==> config.mk <==
export PLATFORM = asap7
export DESIGN_NAME = key_scan_7seg
export DESIGN_NICKNAME = d
export VERILOG_FILES = /design/src/rtl/key_scan_7seg.sv
export SDC_FILE = /design/constraint.sdc
export NUM_CORES = 1
export LEC_CHECK = 0
export BUFFER_PORTS_ARGS = -buffer_cell BUFx2_ASAP7_75t_R
export CAP_MARGIN = 15
export CORE_ASPECT_RATIO = 1.5
export CORE_MARGIN = 1.2
export CORE_UTILIZATION = 25
export CORNER = TC
export CTS_CLUSTER_DIAMETER = 20
export CTS_CLUSTER_SIZE = 40
export DETAILED_ROUTE_END_ITERATION = 10
export PLACE_DENSITY = 0.48
export RECOVER_POWER = 50
export SLEW_MARGIN = 20
export SYNTH_ARGS = -nofsm -noshare
export SYNTH_HDL_FRONTEND = slang
export SYNTH_SLANG_ARGS = --single-unit
==> constraint.sdc <==
# times in ps, capacitances in fF
create_clock -name clk -period 660 [get_ports clk]
set_input_delay 132 -clock clk [delete_from_list [all_inputs] [get_ports clk]]
set_output_delay 132 -clock clk [all_outputs]
set_load 5 [all_outputs]
==> src/rtl/key_scan_7seg.sv <==
// Debounced 16-key scanner that shifts accepted key codes into a hex digit
// register and drives a multiplexed 7-segment display. Optional blanking of
// never-written digits is enabled by defining KEY_SCAN_7SEG_BLANK_EN.
module key_scan_7seg #(
    parameter int N_DIGITS        = 4,
    parameter int DEBOUNCE_CYCLES = 4,
    parameter int REFRESH_CYCLES  = 8
) (
    input  logic                    clk,
    input  logic                    reset,
    input  logic [15:0]             d,
    output logic [6:0]              y,
    output logic [N_DIGITS-1:0]     sel,
    output logic                    key_valid,
    output logic [3:0]              key_code,
    output logic [4*N_DIGITS-1:0]   value
);

    localparam int VAL_W = 4 * N_DIGITS;
    localparam int DB_W  = (DEBOUNCE_CYCLES > 1) ? $clog2(DEBOUNCE_CYCLES) : 1;
    localparam int RF_W  = (REFRESH_CYCLES > 1) ? $clog2(REFRESH_CYCLES) : 1;
    localparam int IDX_W = (N_DIGITS > 1) ? $clog2(N_DIGITS) : 1;

    localparam logic [DB_W-1:0]  DB_MAX  = DB_W'(DEBOUNCE_CYCLES - 1);
    localparam logic [RF_W-1:0]  RF_MAX  = RF_W'(REFRESH_CYCLES - 1);
    localparam logic [IDX_W-1:0] IDX_MAX = IDX_W'(N_DIGITS - 1);

`ifdef KEY_SCAN_7SEG_BLANK_EN
    localparam logic [6:0] RESET_Y = 7'h00;
`else
    localparam logic [6:0] RESET_Y = 7'h7E;
`endif

    function automatic logic [6:0] font(input logic [3:0] h);
        logic [6:0] seg;
        case (h)
            4'h0: seg = 7'h7E;
            4'h1: seg = 7'h30;
            4'h2: seg = 7'h6D;
            4'h3: seg = 7'h79;
            4'h4: seg = 7'h33;
            4'h5: seg = 7'h5B;
            4'h6: seg = 7'h5F;
            4'h7: seg = 7'h70;
            4'h8: seg = 7'h7F;
            4'h9: seg = 7'h7B;
            4'hA: seg = 7'h77;
            4'hB: seg = 7'h1F;
            4'hC: seg = 7'h4E;
            4'hD: seg = 7'h3D;
            4'hE: seg = 7'h4F;
            default: seg = 7'h47;
        endcase
        return seg;
    endfunction

    function automatic logic [3:0] lowest_set(input logic [15:0] v);
        logic [3:0] idx;
        idx = 4'h0;
        for (int i = 15; i >= 0; i--) begin
            if (v[i]) idx = 4'(i);
        end
        return idx;
    endfunction

    logic [15:0]          d_q, d_d;
    logic [DB_W-1:0]      db_cnt_q, db_cnt_d;
    logic [15:0]          stable_q, stable_d;
    logic                 lockout_q, lockout_d;
    logic                 key_valid_q, key_valid_d;
    logic [3:0]           key_code_q, key_code_d;
    logic [VAL_W-1:0]     value_q, value_d;
    logic [RF_W-1:0]      ref_cnt_q, ref_cnt_d;
    logic [IDX_W-1:0]     dig_idx_q, dig_idx_d;
    logic [N_DIGITS-1:0]  sel_q, sel_d;
    logic [6:0]           y_q, y_d;
    logic                 press;
    logic [3:0]           cur_digit;
    logic                 cur_written;
`ifdef KEY_SCAN_7SEG_BLANK_EN
    logic [N_DIGITS-1:0]  written_q, written_d;
`endif

    // The counter restarts on every change of the sampled vector; stable
    // follows d_q only once it has held for the full debounce window.
    always_comb begin
        d_d      = d;
        db_cnt_d = db_cnt_q;
        stable_d = stable_q;
        if (d != d_q) begin
            db_cnt_d = '0;
        end else if (db_cnt_q == DB_MAX) begin
            stable_d = d_q;
        end else begin
            db_cnt_d = db_cnt_q + 1'b1;
        end
    end

    // A press is only recognised out of the all-released state; lockout
    // suppresses rollover until every key is released again.
    always_comb begin
        press       = (stable_q != 16'h0000) && !lockout_q;
        key_valid_d = press;
        key_code_d  = key_code_q;
        value_d     = value_q;
        lockout_d   = lockout_q;
`ifdef KEY_SCAN_7SEG_BLANK_EN
        written_d   = written_q;
`endif
        if (press) begin
            key_code_d = lowest_set(stable_q);
            value_d    = (value_q << 4) | VAL_W'(lowest_set(stable_q));
            lockout_d  = 1'b1;
`ifdef KEY_SCAN_7SEG_BLANK_EN
            written_d  = (written_q << 1) | N_DIGITS'(1);
`endif
        end else if (stable_q == 16'h0000) begin
            lockout_d  = 1'b0;
        end
    end

    always_comb begin
        ref_cnt_d = ref_cnt_q;
        dig_idx_d = dig_idx_q;
        if (ref_cnt_q == RF_MAX) begin
            ref_cnt_d = '0;
            dig_idx_d = (dig_idx_q == IDX_MAX) ? '0 : dig_idx_q + 1'b1;
        end else begin
            ref_cnt_d = ref_cnt_q + 1'b1;
        end
    end

    // sel and y are both derived from the same index so they stay aligned.
    always_comb begin
        sel_d       = '0;
        cur_digit   = 4'h0;
        cur_written = 1'b1;
        for (int i = 0; i < N_DIGITS; i++) begin
            if (dig_idx_q == IDX_W'(i)) begin
                sel_d[i]  = 1'b1;
                cur_digit = value_q[4*i +: 4];
`ifdef KEY_SCAN_7SEG_BLANK_EN
                cur_written = written_q[i];
`endif
            end
        end
        y_d = cur_written ? font(cur_digit) : 7'h00;
    end

    always_ff @(posedge clk) begin
        if (reset) begin
            d_q         <= '0;
            db_cnt_q    <= '0;
            stable_q    <= '0;
            lockout_q   <= 1'b0;
            key_valid_q <= 1'b0;
            key_code_q  <= 4'h0;
            value_q     <= '0;
            ref_cnt_q   <= '0;
            dig_idx_q   <= '0;
            sel_q       <= N_DIGITS'(1);
            y_q         <= RESET_Y;
`ifdef KEY_SCAN_7SEG_BLANK_EN
            written_q   <= '0;
`endif
        end else begin
            d_q         <= d_d;
            db_cnt_q    <= db_cnt_d;
            stable_q    <= stable_d;
            lockout_q   <= lockout_d;
            key_valid_q <= key_valid_d;
            key_code_q  <= key_code_d;
            value_q     <= value_d;
            ref_cnt_q   <= ref_cnt_d;
            dig_idx_q   <= dig_idx_d;
            sel_q       <= sel_d;
            y_q         <= y_d;
`ifdef KEY_SCAN_7SEG_BLANK_EN
            written_q   <= written_d;
`endif
        end
    end

    assign y         = y_q;
    assign sel       = sel_q;
    assign key_valid = key_valid_q;
    assign key_code  = key_code_q;
    assign value     = value_q;

endmodule
Word-level counts from Yosys, hierarchy flattened

Memory sizes are Yosys's and may differ from the RTL's. A register that Yosys moved wholly into a read port is not among the register bits.
Cells that the tools add are included.

Reductions and logical operators: 9
Bitwise logic cells: 2
Add/subtract/negate cells: 3
Equality and inequality tests: 6
Multiplexer cells: 28

Operators by type and width:

| cell                | number |
|---|---|
| $mux 4              | 21 |
| $logic_not 16->1    | 1 |
| $ne 16x16->1        | 1 |
| $or 16x4->16        | 1 |
| $reduce_bool 16->1  | 1 |
| $eq 2x2->1 const B  | 3 |
| $mux 1              | 6 |
| $add 2x1->2 const B | 2 |
| $reduce_or 2->1     | 2 |
| $add 3x1->3 const B | 1 |
| $eq 3x3->1 const B  | 1 |
| $eq 2x1->1 const B  | 1 |
| $logic_not 2->1     | 1 |
| $mux 2              | 1 |
| $reduce_and 2->1    | 1 |
| $reduce_bool 2->1   | 1 |
| $logic_and 1x1->1   | 1 |
| $logic_not 1->1     | 1 |
| $not 1->1           | 1 |

Memories kept: 1
Word-level logic and storage cells: 59
Register bits after elaboration: 65
Bits in read-only memories: 112

Memory list:

| name             | depth | width | rd ports | clocked after Yosys merged registers in | write ports | RTL line | RTL |
|---|---|---|---|---|---|---|---|
| (name not given) | 16    | 7     | 1        | 1                                       | 0           | 36       | `case (h)` |

Longest topological paths before layout

Gate-level depths: netlist of the first run.

Depth in word-level cells: 18
Depth in mapped cells: 7
Depth with buffers taken out: 5

Least setup slack after synthesis of the first run

OpenSTA, ideal clock, no wires.

Path kind: input-to-reg
Start point: input d[15]
End point: register stable_q[5]
Setup time: 20.1 ps
Setup slack: 317.8 ps
Data arrival time: 322.1 ps
Stages: 7
Buffers on the path: 2
Data required time: 639.9 ps
Cell sequence: XNOR2x2 > OR4x1 > OR5x1 > BUFx6f > BUFx12f > NAND2x1 > OA211x2

Cells in the longest elaborated chain, start to end: 3

Ends and longest elaborated chain:

| item                              | RTL line | RTL |
|---|---|---|
| from (decl)                       | 11       | `input logic [15:0] d,` |
| $ne 16x16->1                      | 90       | `if (d != d_q) begin` |
| $not 1->1 (no source line)        | -        |  |
| $reduce_and 2->1 (no source line) | -        |  |
| to (signal assigned)              | 169      | `stable_q <= stable_d;` |
| to (decl)                         | 68       | `logic [15:0] stable_q, stable_d;` |

No other way between the ends.
A chain may end at the register's enable or synchronous reset.

Final worst setup path of the first run

Start point: input reset
End point: register stable_q[3]

RTL lines:

| item        | RTL line | RTL |
|---|---|---|
| from (decl) | 10       | `input logic reset,` |

No word-level cell between the ends.

==> qor.yml, run 1 <==
timing:
  hold_violations: 0
  slew_violations: 0
  fin_crit_sh_pct: 52.7
  worst_clock_skew_ps: 4.18
  relSlewSlack_pct: 60.4
  tns_ps: 0
  setup_viol: 0
  worstMarginPinSlew_ps: 127
  grt_setup_unrepaired: "no"
  period_minus_slack_ps: 348
  fmax_ghz: 2.87
yosys:
  synthCells: 359
  synthDistinctLibCells: 36
  synth_seq_cells: 68
  syn-cell-area_um2: 48.9
  yosysSeqAreaShare_pct: 40.5
  syn-num-nets: 377
  syn_area_per_cell_um2: 0.136
  yosys_warnings: 1
  synthArstFlopShare_pct: 0
  synthFlopType: "DFFHQNx1"
floorplanning:
  die_x_um: 13.8
  start_util_pct: 25.8
  io-pin-count: 50
  core_region_area_um2: 190
  dieArea_um2: 270
  fp.dieH_um: 19.5
  num_rows: 62
detailed_routing:
  vias_per_cell: 5.66
  wl_m4_um: 55
  via_count: 2991
  wl_um: 897
  avgRoutedWirePerCell_um: 1.70
  drtPass1Iterations: 4
  wl_m3_um: 459
  drtAntennaViolNets: 0
  top_layer: "M5"
  drt-initial-drc-count: 67
  m2_length_um: 354
  drc: 0
global_route:
  grt.total_usage_pct: 4.21
  grt_pass1_vias: 2902
  grt_pass1_wl_mm: 1.44
  grt_start_max_net_pins: 40
  gr-total-overflow: 0
worst_hold_path:
  hold_class: "register to register"
  whs_path_depth: 1
placement:
  port_buffers: 49
  place_area_um2: 54.0
  dpl.hpwl_um: 688
  gp_congestion: 0.490
final_layout:
  synthToLayoutAreaGrowth_pct: 15.2
  regArea_um2: 19.8
  drive_gt1_share_pct: 39.9
  final_common_cell: "DFFHQNx1"
  diodes: 0
  layout_common_cells: "DFFHQNx1 (68), INVx1 (57), BUFx2 (51), OA211x2 (37), NAND2x1 (29)"
  final_nets: 417
  multiInputGateArea_um2: 24.3
  fin_area_um2: 56.4
  final.fill_count: 884
power:
  p_sw_share_pct: 21.4
  p_leak_nw: 54.5
  irDropWorstVdd_mv: 1.23
  power.switching_w: 0.0000515
  p_seq_share_pct: 51.8
  comb_power_share_pct: 5.0
  intPower_w: 0.000189
  p_total_w: 0.000240
  power_density_nw_per_um2: 4260
  clockPowerShare_pct: 43.2
clocking:
  insertion_delay_ps: 63
  cts_buffers: 9
  cts-root-buf: "BUFx4"
  cts_tree: "built"
  cts_setup_buffers: 0
  cts_buffer_depth: 2
  htreeDepth: 3
  cts_sinks: 68
  path_clk_slew_ps: 23
  ctsHoldBuffers: 0
  cts_resized: 0
critical_path:
  worst_setup_path_start_kind: "input port"
  worstRegToRegCells: 5
  crit_type: "input port to register"
  crit_path_end_kind: "register"
  cp.required_ps: 716
  path_max_fanout: 39
  arrival_ps: 404
status:
  status: "complete, no violations"
run:
  cap_violations: 0
## per-stage QoR
step / hold WS, ps / setup WS [ps] / util, % / cells
finish: 62.6 / 312 / 29.7 / 528
global route: 67.2 / 295 / 29.7 / 528
CTS: 63.8 / 279 / 29.6 / 526
detailed placement: 63.9 / 209 / 28.4 / 510
global placement: 62.7 / 211 / 28.4 / 510
floorplan: 60.3 / 318 / - / 359
## power groups by stage
stage	logic, W	registers, W	clock network, W
detailed placement	0.0000122	0.000130	0
CTS	0.0000122	0.000125	0.000105
floorplan	0.00000916	0.000129	0
global placement	0.0000121	0.000130	0
finish	0.0000121	0.000125	0.000104
global route	0.0000128	0.000125	0.000110
## flip-flops by register name, summed over array words and instances (netlist names)
signal     cells
dig_idx_q      2
value         13
lockout_q      1
ref_cnt_q      3
y              7
sel            4
stable_q      16
d_q           16
key_valid      1
key_code       3
db_cnt_q       2
## worst max-delay path: stages
cell	delay [ps]
BUFx2	43
INVx1	70
BUFx2	82
OA211x2	68
## worst paths after layout
| path | start | endpoint | slack [ps] |
|---|---|---|---|
| max reg2reg | stable_q[5] | key_code[1] | 313 |
| min reg2reg | db_cnt_q[1] | db_cnt_q[0] | 63 |
| min | db_cnt_q[1] | db_cnt_q[0] | 63 |
| max | reset | stable_q[3] | 312 |
## cells by family (layout without fill, tap and decap cells)
group,count (synthesis),after routing,share of synthesized area [%]
xor+xnor,19,19,6.67
flops,68,68,40.5
buf+inv,81,126,9.80
simple gates,112,112,20.7
compound gates,79,79,22.3
## layer usage
| layer | vias up | global-route usage [%] |
|---|---|---|
| M7 | - | 0 |
| M6 | 0 | 0 |
| M5 | 0 | 1.75 |
| M4 | 26 | 1.66 |
| M3 | 104 | 8.76 |
| M2 | 1589 | 8.31 |
| M1 | 1272 | - |
## Yosys cell counts (4+ instances only)
| cell | instances | area, um^2 |
|---|---|---|
| AND2x2 | 27 | 2.36 |
| OR4x1 | 6 | 0.612 |
| AO21x1 | 6 | 0.525 |
| AO211x2 | 8 | 1.87 |
| INVx1 | 57 | 2.49 |
| OR3x1 | 21 | 1.84 |
| AND3x1 | 8 | 0.700 |
| OR2x2 | 6 | 0.525 |
| AOI211x1 | 6 | 1.05 |
| OA211x2 | 37 | 4.32 |
| DFFHQNx1 | 68 | 19.8 |
| NOR2x1 | 4 | 0.350 |
| AND4x1 | 7 | 0.714 |
| NAND2x1 | 29 | 2.54 |
| BUFx2 | 16 | 1.17 |
| OAI21x1 | 7 | 0.816 |
| XNOR2x1 | 15 | 2.62 |
## cell type report
| type | instances | area share [%] |
|---|---|---|
| Multi-Input combinational cell | 210 | 43.1 |
| Sequential cell | 68 | 35.2 |
| Timing Repair Buffer | 52 | 6.98 |
| Tap cell | 124 | 6.41 |
| Inverter | 58 | 4.53 |
| Clock buffer | 15 | 3.67 |
| Clock inverter | 1 | 0.129 |
Power figures use the tool's default switching activity.
==> inputs of run 2 (changes only) <==
==> constraint.sdc (replaced) <==
# times in ps, capacitances in fF
create_clock -name clk -period 355 [get_ports clk]
set_input_delay 71 -clock clk [delete_from_list [all_inputs] [get_ports clk]]
set_output_delay 71 -clock clk [all_outputs]
set_load 5 [all_outputs]
==> run 2 against run 1 <==
  * Non-clock buffer count rose by 2
  * Flip-flop and latch count did not move
  * Routed wire length rose by 0.45%
  * Sequential power rose by 86%
  * Worst hold slack got worse by 33 ps
  * Utilization fell by 0.18 points
  * Clock skew fell by 0.70 ps
==> qor.yml, run 2 (same netlist as run 1, synthesis figures left out) <==
run:
  cap_violations: 0  # unchanged
timing:
  slew_violations: 0  # unchanged
  tns_ps: 0  # unchanged
  worst_clock_skew_ps: 3.48  # was 4.18 ps
  period_minus_slack_ps: 282
  hold_violations: 0  # unchanged
  fin_crit_sh_pct: 79.4
  holdWs_ps: 29.4  # was 62.6 ps
  grt_setup_unrepaired: "no"  # unchanged
  fin_ws_ps: 73.2  # was 312 ps
  setup_viol: 0  # unchanged
  fmax_ghz: 3.55
  worstMarginPinSlew_ps: 186  # was 127 ps
  relSlewSlack_pct: 41.8  # was 60.4%
final_layout:
  drive_gt1_share_pct: 40.2  # was 39.9%
  synthToLayoutAreaGrowth_pct: 14.5  # was 15.2%
  final_cells: 529  # was 528
  diodes: 0  # unchanged
  layout_common_cells: "DFFHQNx1 (68), INVx1 (57), BUFx2 (54), OA211x2 (37), NAND2x1 (29)"  # was DFFHQNx1 (68), INVx1 (57), BUFx2 (51), OA211x2 (37), NAND2x1 (29)
  final_nets: 419  # was 417
  final_common_cell: "DFFHQNx1"  # unchanged
detailed_routing:
  drc: 0  # unchanged
  drtAntennaViolNets: 0  # unchanged
  wl_um: 901  # was 897 um
  drtPass1Iterations: 3  # was 4
  drt-initial-drc-count: 63  # was 67
  vias_per_cell: 5.63  # was 5.66
  avgRoutedWirePerCell_um: 1.70  # about the same
  via_count: 2977  # was 2991
power:
  power_density_nw_per_um2: 7430  # was 4260 nW/um^2
  irDropWorstVdd_mv: 1.49  # was 1.23 mV
  p_leak_nw: 53.9  # was 54.5 nW
  p_total_w: 0.000416  # was 0.000240 W
clocking:
  cts-root-buf: "BUFx4"  # unchanged
  cts_resized: 0  # unchanged
  cts_sinks: 68  # unchanged
  insertion_delay_ps: 62  # was 63 ps
  cts_setup_buffers: 0  # unchanged
  path_clk_slew_ps: 21  # was 23 ps
  cts_tree: "built"  # unchanged
  cts_buffer_depth: 2  # unchanged
  htreeDepth: 3  # unchanged
  ctsHoldBuffers: 0  # unchanged
  cts_buffers: 9  # unchanged
global_route:
  grt_pass1_vias: 2958  # was 2902
  grt.total_usage_pct: 4.19  # was 4.21%
  grt_busiest_layer: "M3"  # unchanged
  grt_pass1_wl_mm: 1.43  # was 1.44 mm
  gr-total-overflow: 0  # unchanged
  m4_usage_pct: 1.54  # was 1.66%
  use_m3_pct: 8.95  # was 8.76%
  m2_usage_pct: 8.10  # was 8.31%
  grt_start_max_net_pins: 58  # was 40
status:
  status: "complete, no violations"  # unchanged
worst_hold_path:
  hp-start: "d[15]"  # was db_cnt_q[1]
  whs_path_depth: 2  # was 1
  holdPathEnd: "d_q[15]"  # was db_cnt_q[0]
  hold_class: "input port to register"  # was register to register
critical_path:
  path_max_fanout: 15  # was 39
  cp.required_ps: 413  # was 716 ps
  reg2reg_slack_ps: 73  # was 313 ps
  worst_setup_path_start_kind: "register"  # was input port
  crit_type: "register to register"  # was input port to register
  worstReg2RegStart: "stable_q[5]"  # unchanged
  worstRegToRegCells: 5  # unchanged
  arrival_ps: 340  # was 404 ps
  timing.rr.end: "key_code[1]"  # unchanged
  crit_path_end_kind: "register"  # unchanged
floorplanning:
  core_region_area_um2: 190  # unchanged
  dieArea_um2: 270  # unchanged
  die_x_um: 13.8  # unchanged
  fp.dieH_um: 19.5  # unchanged
  num_rows: 62  # unchanged
  start_util_pct: 25.8  # unchanged
  io-pin-count: 50  # unchanged
placement:
  placedCellCount: 514  # was 510
  pre_cts_ws_ps: 45.7  # was 209 ps
  gp_congestion: 0.488  # was 0.490
  dpl.hpwl_um: 680  # was 688 um
  port_buffers: 49  # unchanged
==> run 2: cell types whose count changed in the layout (fill, tap and decap cells not counted), sizes merged <==
cell  delta
BUF      +2
INV      -1
==> run 2: cell type report <==
type | count | area [um^2]
flip-flops and latches | 68 | 19.8
clock buffers | 15 | 1.71
multi-input cells | 210 | 24.3
repair buffers | 54 | 4.02
inverters | 58 | 2.55
well taps | 124 | 3.62
fillers | 882 | 134
==> run 2: metrics by stage <==
stage / utilization (%) / cell area, um^2
2_1_floorplan: - / 48.9
3_3_place_gp: 28.7 / 54.4
3_5_place_dp: 28.7 / 54.4
4_1_cts: 29.6 / 56.1
5_1_grt: 29.5 / 56.0
6_report: 29.5 / 56.0
==> run 2: layer usage <==
metal / wire length [um] / share of wire (%)
M6: 0 / 0
M7: 0 / 0
M4: 52 / 5.8
M5: 26 / 2.9
M2: 352 / 39
M3: 470 / 52
==> run 2: report_power, final <==
group          internal (W)   total, W  switching [W]
registers          0.000228   0.000232     0.00000336
clock network     0.0000846   0.000162      0.0000775
logic             0.0000122  0.0000224      0.0000102
total              0.000325   0.000416      0.0000911
==> run 2: how the worst max path moves through the flow <==
stage | start | to | cells past startpoint
2_1_floorplan | d[15] | stable_q[5] | 7
3_3_place_gp | d[4] | stable_q[2] | 7
3_5_place_dp | d[4] | stable_q[4] | 7
4_1_cts | stable_q[5] | key_code[1] | 5
5_1_grt | stable_q[5] | key_code[1] | 5
6_report | stable_q[5] | key_code[1] | 5
==> run 2: critical path, cell delays in order, from the launching register on <==
cell,delay (ps)
DFFHQNx1,75
AND4x1,50
AND4x2,41
NOR2x1,43
AND4x1,37
AO32x1,30
==> inputs of run 3 (changes only) <==
==> constraint.sdc (replaced) <==
# times in ps, capacitances in fF
create_clock -name clk -period 290 [get_ports clk]
set_input_delay 58 -clock clk [delete_from_list [all_inputs] [get_ports clk]]
set_output_delay 58 -clock clk [all_outputs]
set_load 5 [all_outputs]
==> run 3 against run 2 <==
  * Via count is 1.5% higher
  * Final cell count is 2.5% higher
  * First-iteration DRC count is 73% higher
  * Die area stayed put
  * Clock skew is 1.1 ps higher
  * Combinational power is 24% higher
  * Worst setup slack worse by 59 ps
  * Sequential share of layout area is 0.65 points lower
  * Global-route usage hardly changed
  * Register-to-register slack worse by 59 ps
  * Total power is 21% higher
  * Critical path type unchanged
  * Largest cell class unchanged
==> qor.yml, run 3 (same netlist as run 1, synthesis figures left out) <==
status:
  status: "complete, no violations"  # unchanged
global_route:
  grt_pass1_wl_mm: 1.44  # was 1.43 mm
  gr-total-overflow: 0  # unchanged
  grt_pass1_vias: 2891  # was 2958
  grt_start_max_net_pins: 49  # was 58
  grt.total_usage_pct: 4.20  # was 4.19%
power:
  comb_power_share_pct: 5.5  # was 5.4%
  p_seq_share_pct: 56.5  # was 55.6%
  clockPowerShare_pct: 38.0  # was 39.0%
  p_leak_nw: 56.3  # was 53.9 nW
  p_sw_share_pct: 23.4  # was 21.9%
  p_total_w: 0.000502  # was 0.000416 W
  irDropWorstVdd_mv: 1.83  # was 1.49 mV
  power_density_nw_per_um2: 8790  # was 7430 nW/um^2
  intPower_w: 0.000384  # was 0.000325 W
  power.switching_w: 0.000117  # was 0.0000911 W
timing:
  worst_clock_skew_ps: 4.58  # was 3.48 ps
  setup_viol: 0  # unchanged
  fin_crit_sh_pct: 95.1  # was 79.4%
  hold_violations: 0  # unchanged
  slew_violations: 0  # unchanged
  worstMarginPinSlew_ps: 161  # was 186 ps
  grt_setup_unrepaired: "no"  # unchanged
  holdWs_ps: 16.0  # was 29.4 ps
  period_minus_slack_ps: 276  # was 282 ps
  relSlewSlack_pct: 49.8  # was 41.8%
  fin_ws_ps: 14.1  # was 73.2 ps
  fmax_ghz: 3.62  # was 3.55 GHz
critical_path:
  path_cells: "XNOR2x1 -> OR4x1 -> OR5x1 -> BUFx6f -> NAND2x1 -> OA211x2"  # was AND4x1 -> AND4x2 -> NOR2x1 -> AND4x1 -> AO32x1
  worstReg2RegStart: "d_q[4]"  # was stable_q[5]
  reg2reg_slack_ps: 14  # was 73 ps
  cp_num_buf_inv: 1  # was 0
  crit_path_max_incr_delay_ps: 62  # was 75 ps
  crit_type: "register to register"  # unchanged
  arrival_ps: 326  # was 340 ps
  path_max_fanout: 18  # was 15
  critPathLaunch: "d_q[4]"  # was stable_q[5]
  worst_setup_path_start_kind: "register"  # unchanged
  cp.required_ps: 340  # was 413 ps
  path_delay_family: "simple AND/OR/NAND/NOR gates"  # unchanged
  crit_path_end_kind: "register"  # unchanged
  crit_slowest_cell: "DFFHQNx1"  # unchanged
worst_hold_path:
  hp-start: "d[15]"  # unchanged
  hold_class: "input port to register"  # unchanged
floorplanning:
  dieArea_um2: 270  # unchanged
  die_x_um: 13.8  # unchanged
  fp.dieH_um: 19.5  # unchanged
  core_region_area_um2: 190  # unchanged
  start_util_pct: 25.8  # unchanged
  io-pin-count: 50  # unchanged
  num_rows: 62  # unchanged
placement:
  pre_cts_ws_ps: -1.67  # was 45.7 ps
  gp_congestion: 0.499  # was 0.488
  place_area_um2: 55.5  # was 54.4 um^2
  port_buffers: 49  # unchanged
  dpl.hpwl_um: 706  # was 680 um
clocking:
  ctsHoldBuffers: 0  # unchanged
  cts-root-buf: "BUFx4"  # unchanged
  cts_setup_buffers: 0  # unchanged
  cts_buffers: 9  # unchanged
  cts_sinks: 68  # unchanged
  cts_tree: "built"  # unchanged
  path_clk_slew_ps: 24  # was 21 ps
  insertion_delay_ps: 63  # was 62 ps
  htreeDepth: 3  # unchanged
  cts_resized: 0  # unchanged
  cts_buffer_depth: 2  # unchanged
detailed_routing:
  drc: 0  # unchanged
  drt-initial-drc-count: 109  # was 63
  wl_m4_um: 43  # was 52 um
  wl_m3_um: 473  # was 470 um
  drtAntennaViolNets: 0  # unchanged
  avgRoutedWirePerCell_um: 1.65  # was 1.70 um
  m2_length_um: 349  # was 352 um
  vias_per_cell: 5.57  # was 5.63
  via_count: 3021  # was 2977
  top_layer: "M5"  # unchanged
  wl_um: 894  # was 901 um
  drtPass1Iterations: 2  # was 3
final_layout:
  drive_gt1_share_pct: 42.1  # was 40.2%
  fin_area_um2: 57.1  # was 56.0 um^2
  layout_common_cells: "DFFHQNx1 (68), INVx1 (57), BUFx2 (53), OA211x2 (37), NAND2x1 (29)"  # was DFFHQNx1 (68), INVx1 (57), BUFx2 (54), OA211x2 (37), NAND2x1 (29)
  postLayoutCoreUtil_pct: 30.1  # was 29.5%
  final_nets: 431  # was 419
  synthToLayoutAreaGrowth_pct: 16.7  # was 14.5%
  diodes: 0  # unchanged
  final_common_cell: "DFFHQNx1"  # unchanged
run:
  cap_violations: 0  # unchanged
==> run 3: metal layers <==
layer | global-route usage (%) | up-vias
M1 | - | 1302
M7 | 0 | -
M2 | 8.34 | 1602
M3 | 8.98 | 91
M6 | 0 | 0
M5 | 1.71 | 0
M4 | 1.35 | 26
==> run 3: stage by stage <==
stage / setup TNS (ps) / cells
after floorplan: 0 / 359
after global placement: -0.857 / 526
after detailed placement: -8.71 / 526
after CTS: 0 / 542
after global routing: 0 / 542
final: 0 / 542
==> run 3: final cells by class <==
cell class,instances,area [um^2]
inverters,58,2.55
well taps,124,3.62
clock inverters,3,0.219
flip-flops and latches,68,19.8
fillers,900,133
clock buffers,13,1.43
repair buffers,66,5.13
multi-input cells,210,24.3
==> run 3: final timing paths <==
kind | to | cells past startpoint
max | stable_q[2] | 6
min | d_q[15] | 2
max reg2reg | stable_q[2] | 6
min reg2reg | db_cnt_q[1] | 1
==> run 3: power groups by stage <==
stage	clock network (W)	logic (W)	registers, W
final	0.000191	0.0000278	0.000283
after floorplan	0	0.0000208	0.000294
after detailed placement	0	0.0000283	0.000295
after global placement	0	0.0000282	0.000295
after CTS	0.000194	0.0000284	0.000283
after global routing	0.000204	0.0000294	0.000284
